**src/rtl/fifo_uart_tx.sv**
```systemverilog
// Pops words from a 1-cycle-latency FIFO and sends each as an 8N1-style UART frame
// (start bit, WIDTH data bits LSB first, one stop bit). All outputs are registered.
module fifo_uart_tx #(
    parameter int WIDTH        = 8,
    parameter int CLKS_PER_BIT = 4
) (
    input  logic             clk,
    input  logic             rst,
    input  logic             enable,
    input  logic             empty,
    output logic             rd_e,
    input  logic [WIDTH-1:0] rd_data,
    output logic             tx,
    output logic             busy,
    output logic             tx_done
);

    localparam int BAUD_W = (CLKS_PER_BIT > 1) ? $clog2(CLKS_PER_BIT) : 1;
    localparam int BIT_W  = (WIDTH > 1) ? $clog2(WIDTH) : 1;

    localparam logic [BAUD_W-1:0] BAUD_LAST = BAUD_W'(CLKS_PER_BIT - 1);
    localparam logic [BAUD_W-1:0] BAUD_PEN  = BAUD_W'((CLKS_PER_BIT > 1) ? CLKS_PER_BIT - 2 : 0);
    localparam logic [BIT_W-1:0]  BIT_LAST  = BIT_W'(WIDTH - 1);

    typedef enum logic [2:0] {
        IDLE,
        POP,
        LATCH,
        START,
        DATA,
        STOP
    } state_t;

    state_t             state_reg;
    logic [BAUD_W-1:0]  baud_reg;
    logic [BIT_W-1:0]   bit_reg;
    logic [WIDTH-1:0]   shift_reg;
    logic [WIDTH-1:0]   shift_next;

    assign shift_next = shift_reg >> 1;

    // Outputs are assigned alongside each transition so they reflect the state being entered.
    always_ff @(posedge clk or posedge rst) begin
        if (rst) begin
            state_reg <= IDLE;
            baud_reg  <= '0;
            bit_reg   <= '0;
            shift_reg <= '0;
            tx        <= 1'b1;
            rd_e      <= 1'b0;
            busy      <= 1'b0;
            tx_done   <= 1'b0;
        end else begin
            case (state_reg)
                IDLE: begin
                    if (enable && !empty) begin
                        state_reg <= POP;
                        rd_e      <= 1'b1;
                        busy      <= 1'b1;
                    end
                end

                POP: begin
                    state_reg <= LATCH;
                    rd_e      <= 1'b0;
                end

                LATCH: begin
                    shift_reg <= rd_data;
                    baud_reg  <= '0;
                    state_reg <= START;
                    tx        <= 1'b0;
                end

                START: begin
                    if (baud_reg == BAUD_LAST) begin
                        baud_reg  <= '0;
                        bit_reg   <= '0;
                        state_reg <= DATA;
                        tx        <= shift_reg[0];
                    end else begin
                        baud_reg <= baud_reg + 1'b1;
                    end
                end

                DATA: begin
                    if (baud_reg == BAUD_LAST) begin
                        baud_reg  <= '0;
                        shift_reg <= shift_next;
                        if (bit_reg == BIT_LAST) begin
                            state_reg <= STOP;
                            tx        <= 1'b1;
                            tx_done   <= (CLKS_PER_BIT == 1);
                        end else begin
                            bit_reg <= bit_reg + 1'b1;
                            tx      <= shift_next[0];
                        end
                    end else begin
                        baud_reg <= baud_reg + 1'b1;
                    end
                end

                STOP: begin
                    if (baud_reg == BAUD_LAST) begin
                        baud_reg <= '0;
                        tx_done  <= 1'b0;
                        // empty is only consulted here and in IDLE, so a pop never races a frame.
                        if (enable && !empty) begin
                            state_reg <= POP;
                            rd_e      <= 1'b1;
                        end else begin
                            state_reg <= IDLE;
                            busy      <= 1'b0;
                        end
                    end else begin
                        baud_reg <= baud_reg + 1'b1;
                        tx_done  <= (baud_reg == BAUD_PEN);
                    end
                end

                default: begin
                    state_reg <= IDLE;
                    tx        <= 1'b1;
                    rd_e      <= 1'b0;
                    busy      <= 1'b0;
                    tx_done   <= 1'b0;
                end
            endcase
        end
    end

endmodule

```
**config.mk**
```make
export PLATFORM = ihp-sg13g2
export DESIGN_NAME = fifo_uart_tx
export DESIGN_NICKNAME = d
export VERILOG_FILES = /design/src/rtl/fifo_uart_tx.sv
export SDC_FILE = /design/constraint.sdc
export NUM_CORES = 1
export LEC_CHECK = 0
export ABC_AREA = 1
export BUFFER_PORTS_ARGS = -buffer_cell sg13g2_buf_2
export CAP_MARGIN = 20
export CELL_PAD_IN_SITES_DETAIL_PLACEMENT = 0
export CELL_PAD_IN_SITES_GLOBAL_PLACEMENT = 1
export CORE_ASPECT_RATIO = 1.1
export CORE_MARGIN = 22
export CORE_UTILIZATION = 45
export DETAILED_ROUTE_END_ITERATION = 10
export GPL_TIMING_DRIVEN = 0
export PLACE_DENSITY = 0.79
export SLEW_MARGIN = 20
export SYNTH_ARGS = -nofsm -noshare
export SYNTH_HDL_FRONTEND = slang
export SYNTH_SLANG_ARGS = --single-unit
```
**constraint.sdc**
```tcl
create_clock -name clk -period 2.9 [get_ports clk]
set_input_delay 0.58 -clock clk [delete_from_list [all_inputs] [get_ports clk]]
set_output_delay 0.58 -clock clk [all_outputs]
set_load 0.03 [all_outputs]
```
==> impl_metrics.py, run 1 <==
metrics = {
    "route": {
        "drc": 0,
        "metal4_length_um": 73,
        "route.metal3.wl_um": 1630,
        "wl_metal2_um": 2000,
        "vias_per_cell": 5.82,
        "drtPass1Iterations": 4,
        "post_drt_wl_per_cell_um": 20.7,
        "wl_um": 3710,
        "drt_iter0_markers": 87,
        "ant_nets": 0,
        "vias": 1041,
    },
    "power_and_ir_drop": {
        "p_clk_frac": 0.081,
        "comb_power_share": 0.399,
        "total_power_w": 0.00113,
        "p_int_w": 0.000768,
        "sw_frac_of_total": 0.318,
        "p_seq_frac": 0.521,
        "p_per_area_nw_per_um2": 481,
        "vdd_drop_max_mv": 9.05,
        "switchingPower_w": 0.000358,
        "leakagePower_nw": 136,
    },
    "grt": {
        "grt_start_max_net_pins": 9,
        "grt_pass1_wl_um": 6230,
        "grt_overflow": 0,
        "grt_pass1_vias": 1099,
        "grt_usage": 0.0442,
        "grt_antenna_before_repair": 0,
    },
    "final_layout": {
        "largest_reg_flops": 8,
        "n_fill_cell": 277,
        "drive_gt1_frac": 0.156,
        "diodes": 0,
        "final_cell_mix": "35 x nand2_1, 21 x buf_2, 20 x dfrbpq_1, 17 x nor2_1",
        "syn2layout_area_growth_pct": 11.0,
        "post-route-util": 0.531,
        "fin_area_um2": 2340,
        "fin_nets": 193,
        "final_common_cell": "nand2_1",
    },
    "worst_setup_path": {
        "start_kind": "flop",
        "crit_start": "state_reg[0]",
        "critPathCaptureType": "flop",
        "crit_fanout": 8,
        "slowest_delay_ns": 0.21,
        "r2r-start": "state_reg[0]",
        "slowest_stage": "o21ai_1",
        "required_ns": 2.97,
        "critPathArrivalTime_ns": 1.62,
        "worstPathCellList": "buf_8 -> buf_1 -> nor2_1 -> nand2_1 -> o21ai_1 -> buf_8 -> buf_1 -> nor2_1 -> a21oi_1",
        "worstSetupPathType": "flop to flop",
    },
    "cts": {
        "root_buffer": "buf_2",
        "cts_buffers": 5,
        "clock_sinks": 20,
        "clk_pin_slew_ns": 0.06,
        "post_cts_resized": 0,
        "hold_buffers": 0,
        "clk_path_buf_depth": 2,
        "htreeDepth": 2,
        "cts_tree": "built",
        "cts_setup_buffers": 0,
        "clk_latency_ns": 0.19,
    },
    "synth": {
        "ys_seq_area_frac": 0.464,
        "ys_ff_latch": 20,
        "syn_inst": 152,
        "syn_area_per_cell_um2": 13.9,
        "syn_area_um2": 2110,
        "synth_cell_types": 20,
        "synth_warnings": 1,
        "syn_nets": 164,
    },
    "timing": {
        "fin_tns_setup_ns": 0,
        "worst_pin_slew_ns": 0.385,
        "hold_viol_final": 0,
        "setup_violations": 0,
        "timing.final.crit_share": 0.533,
        "maxSlewViolCount": 0,
        "rsz0062_at_grt": "false",
        "finalCriticalPeriod_ns": 1.55,
        "fanout_violations": 0,
        "max_freq_mhz": 647,
        "fin_skew_ns": 0.00737,
        "whs_ns": 0.290,
        "max_slew_margin": 0.846,
    },
    "die": {
        "initial_utilization": 0.479,
        "die_area_um2": 12700,
        "rows": 18,
        "taps": 0,
        "core_um2": 4410,
        "fp.dieH_um": 116,
        "io_pins": 16,
        "die_w_um": 109,
    },
    "flow_run": {
        "drv_cap": 0,
    },
    "placement": {
        "dp_hpwl_um": 2900,
        "gp_congestion": 0.494,
        "place_area_um2": 2300,
        "io_buffers": 15,
    },
    "run_status": {
        "status": "complete, no violations",
    },
    "hold_path": {
        "hp-class": "flop to flop",
        "hp-start": "busy",
    },
}
[worst paths after layout]
kind / depth (start not counted) / slack, ns / end
worst min-delay path: 2 / 0.29 / busy
max in group asynchronous: 4 / 1.81 / state_reg[0]
worst max register to register: 9 / 1.35 / shift_reg[4]
min in group asynchronous: 3 / 0.79 / tx_done
worst max-delay path: 9 / 1.35 / shift_reg[4]
worst min register to register: 2 / 0.29 / busy
[cell type report]
class	count	area [um^2]	area share
clock buffers	5	45.4	0.0194
multi-input cells	112	951	0.406
repair buffers	22	187	0.0798
inverters	16	99.8	0.0426
plain buffers	4	79.8	0.0341
flip-flops and latches	20	980	0.418
[worst max-delay path: cells and delay by family, from the launching register on]
family / cells / cell delay [ns]
compound gates: 2 / 0.28
buf+inv: 4 / 0.55
flops: 1 / 0.19
simple gates: 3 / 0.42
[through the flow]
stage	cells	worst slack (ns)
finish	179	1.35
global route	179	1.27
CTS	179	1.36
detailed placement	174	1.38
global placement	167	1.57
floorplan	152	1.74
[per-layer routing]
layer   part of all wire  GRT usage  up-vias
Metal1                 -          -      558
Metal3              0.44     0.0678       10
Metal2              0.54      0.115      473
Metal4             0.020          0        0
Metal5                 0          0        -
[cells by family (layout without fill, tap and decap cells)]
kind of cell	Yosys count	in the layout	share of synthesized area
simple gates	84	84	0.322
compound gates	27	27	0.122
flops	20	20	0.464
buf+inv	20	47	0.0851
xor+xnor	1	1	0.00688
[power by group through the flow]
| stage | logic (W) | clock network, W | registers (W) |
|---|---|---|---|
| after CTS | 0.000452 | 0.0000970 | 0.000587 |
| after detailed placement | 0.000449 | 0 | 0.000593 |
| final | 0.000449 | 0.0000910 | 0.000586 |
| after floorplan | 0.000337 | 0 | 0.000597 |
| after global routing | 0.000508 | 0.000106 | 0.000595 |
| after global placement | 0.000436 | 0 | 0.000591 |
[cells in the mapped netlist]
| cell type | n | area share |
|---|---|---|
| nand2_1 | 35 | 0.12 |
| dfrbpq_1 | 20 | 0.46 |
| nor2_1 | 17 | 0.058 |
| inv_1 | 15 | 0.039 |
| nand3_1 | 15 | 0.064 |
| o21ai_1 | 14 | 0.060 |
| nand2b_1 | 11 | 0.047 |
| a21oi_1 | 9 | 0.039 |
| buf_8 | 3 | 0.034 |
| a22oi_1 | 2 | 0.010 |
| nor2b_1 | 2 | 0.0086 |
| a21o_1 | 1 | 0.0060 |
| a21oi_2 | 1 | 0.0069 |
| buf_2 | 1 | 0.0043 |
| inv_8 | 1 | 0.0086 |
| nand2_2 | 1 | 0.0052 |
| nand4_1 | 1 | 0.0052 |
| nor3_1 | 1 | 0.0043 |
| nor3_2 | 1 | 0.0077 |
| xor2_1 | 1 | 0.0069 |
Note: power is estimated with default switching activity, not from simulation.
==> run 2: changes to the inputs <==
--- a/config.mk
+++ b/config.mk
@@ -12,10 +12,10 @@
 export CELL_PAD_IN_SITES_GLOBAL_PLACEMENT = 1
 export CORE_ASPECT_RATIO = 1.1
 export CORE_MARGIN = 22
-export CORE_UTILIZATION = 45
+export CORE_UTILIZATION = 40
 export DETAILED_ROUTE_END_ITERATION = 10
 export GPL_TIMING_DRIVEN = 0
-export PLACE_DENSITY = 0.79
+export PLACE_DENSITY = 0.74
 export SLEW_MARGIN = 20
 export SYNTH_ARGS = -nofsm -noshare
 export SYNTH_HDL_FRONTEND = slang
==> constraint.sdc (replaced) <==
create_clock -name clk -period 1.3 [get_ports clk]
set_input_delay 0.26 -clock clk [delete_from_list [all_inputs] [get_ports clk]]
set_output_delay 0.26 -clock clk [all_outputs]
set_load 0.03 [all_outputs]
==> run 2 against run 1 <==
  * Critical endpoint is now shift_reg[2]
  * Worst hold slack worse by 0.054 ns
  * Design area rose by 3.7%
  * Clock power rose to 3.1 times the previous value
  * Final cell count rose by 2.8%
  * Utilization fell by 4.2 points
  * Critical path type unchanged
  * Worst setup slack lost 1.3 ns
  * Fmax increased by 28%
  * First-iteration DRC count fell by 17%
  * Count of clock-buffer cells in the layout did not move
  * Register-to-register slack lost 1.3 ns
==> impl_metrics.py, run 2 (synthesis results as in run 1) <==
metrics = {
    "run_status": {
        "status": "complete, no violations",
    },
    "cts": {
        "clk_latency_ns": 0.19,
        "root_buffer": "buf_4",
        "clk_pin_slew_ns": 0.04,
        "cts_tree": "built",
        "cts_buffers": 5,
        "clk_path_buf_depth": 2,
        "clock_sinks": 20,
        "htreeDepth": 2,
    },
    "worst_setup_path": {
        "setup.reg_to_reg.worst_slack_ns": 0.09,
        "start_kind": "flop",
        "required_ns": 1.37,
        "worstSetupPathType": "flop to flop",
        "critPathArrivalTime_ns": 1.28,
        "worstPathCellList": "buf_8 -> buf_2 -> inv_1 -> nand3_1 -> o21ai_1 -> buf_2 -> buf_1 -> buf_1 -> nor2_1 -> a21oi_1",
        "slowest_delay_ns": 0.18,
        "crit_fanout": 8,
        "slowest_stage": "dfrbpq_1",
        "critPathCaptureType": "flop",
    },
    "die": {
        "core_um2": 4960,
        "initial_utilization": 0.425,
        "taps": 0,
        "fp.dieH_um": 120,
        "die_area_um2": 13600,
        "die_w_um": 113,
        "io_pins": 16,
        "rows": 19,
    },
    "timing": {
        "setup_violations": 0,
        "hold_viol_final": 0,
        "maxSlewViolCount": 0,
        "max_slew_margin": 0.902,
        "fin_skew_ns": 0.00367,
        "worst_pin_slew_ns": 0.247,
        "fanout_violations": 0,
        "fin_tns_setup_ns": 0,
        "timing.final.crit_share": 0.930,
        "finalCriticalPeriod_ns": 1.21,
        "rsz0062_at_grt": "false",
        "max_freq_mhz": 827,
    },
    "grt": {
        "grt_pass1_wl_um": 6460,
        "grt_overflow": 0,
        "grt_start_max_net_pins": 9,
        "grt_usage": 0.0436,
        "grt_antenna_before_repair": 0,
        "grt_pass1_vias": 1110,
    },
    "route": {
        "drtPass1Iterations": 4,
        "ant_nets": 0,
        "route.metal3.wl_um": 1690,
        "wl_um": 3920,
        "vias": 1101,
        "drt_iter0_markers": 72,
        "vias_per_cell": 5.98,
        "drc": 0,
        "wl_metal2_um": 2070,
        "metal4_length_um": 136,
        "post_drt_wl_per_cell_um": 21.3,
    },
    "final_layout": {
        "fin_area_um2": 2430,
        "diodes": 0,
        "final_cell_mix": "34 x nand2_1, 20 x buf_2, 20 x dfrbpq_1, 16 x nor2_1, 15 x nand3_1",
        "post-route-util": 0.489,
        "largest_reg_flops": 8,
        "n_fill_cell": 314,
        "syn2layout_area_growth_pct": 15.1,
        "final_common_cell": "nand2_1",
        "fin_nets": 198,
        "drive_gt1_frac": 0.196,
    },
    "placement": {
        "io_buffers": 15,
        "dp_hpwl_um": 2940,
        "place_area_um2": 2300,
        "gp_congestion": 0.489,
    },
    "power_and_ir_drop": {
        "vdd_drop_max_mv": 12.8,
        "leakagePower_nw": 168,
        "total_power_w": 0.00266,
        "p_per_area_nw_per_um2": 1090,
    },
    "hold_path": {
        "hp-class": "input port to flop",
    },
    "flow_run": {
        "drv_cap": 0,
    },
}
-- run 2: final cells by class --
cell class	count	area, um^2	share of cell area
buffer	4	79.8	0.0329
timing repair buffer	27	238	0.0978
multi-input combinational	112	958	0.394
clock buffer	5	72.6	0.0299
inverter	16	102	0.0418
sequential	20	980	0.403
-- run 2: timing repair --
| action | in CTS | in global routing |
|---|---|---|
| pin swaps | 1 | 3 |
| endpoints found under the hold margin | 0 | 0 |
| gates resized for setup | 6 | 2 |
| setup endpoints to repair | 10 | 15 |
| hold buffers | 0 | 0 |
| setup buffers | 2 | 3 |
-- run 2: final timing paths --
path                         startpoint            to  depth (start not counted)
hold / removal               rd_data[7]  shift_reg[7]                          3
max in group asynchronous           rst   baud_reg[1]                          4
setup reg to reg           state_reg[0]  shift_reg[2]                         10
setup / recovery           state_reg[0]  shift_reg[2]                         10
min in group asynchronous           rst            tx                          3
hold reg to reg                    busy          busy                          2
-- run 2: stage by stage --
stage,std cells,hold WS [ns],setup WS [ns]
detailed placement,174,0.284,-0.230
global route,184,0.236,0.00522
floorplan,152,0.279,0.287
CTS,181,0.234,0.0114
global placement,167,0.276,0.00278
finish,184,0.236,0.0909
-- run 2: routing by layer --
metal   part of all wire  vias up  GRT usage
Metal1                 -      575          -
Metal2              0.53      487      0.113
Metal3              0.43       37     0.0673
Metal4             0.035        2          0
Metal5            0.0054        -          0
-- run 2: where the power goes --
group | internal [W] | switching (W)
Combinational | 0.000461 | 0.000596
Sequential | 0.00122 | 0.000100
Clock | 0.000141 | 0.000140
-- run 2: critical path: cells and delay by family (launching register included) --
kind            cells  cell delay [ns]
compound gates      2             0.19
buf+inv             6             0.54
flops               1             0.18
simple gates        2             0.17
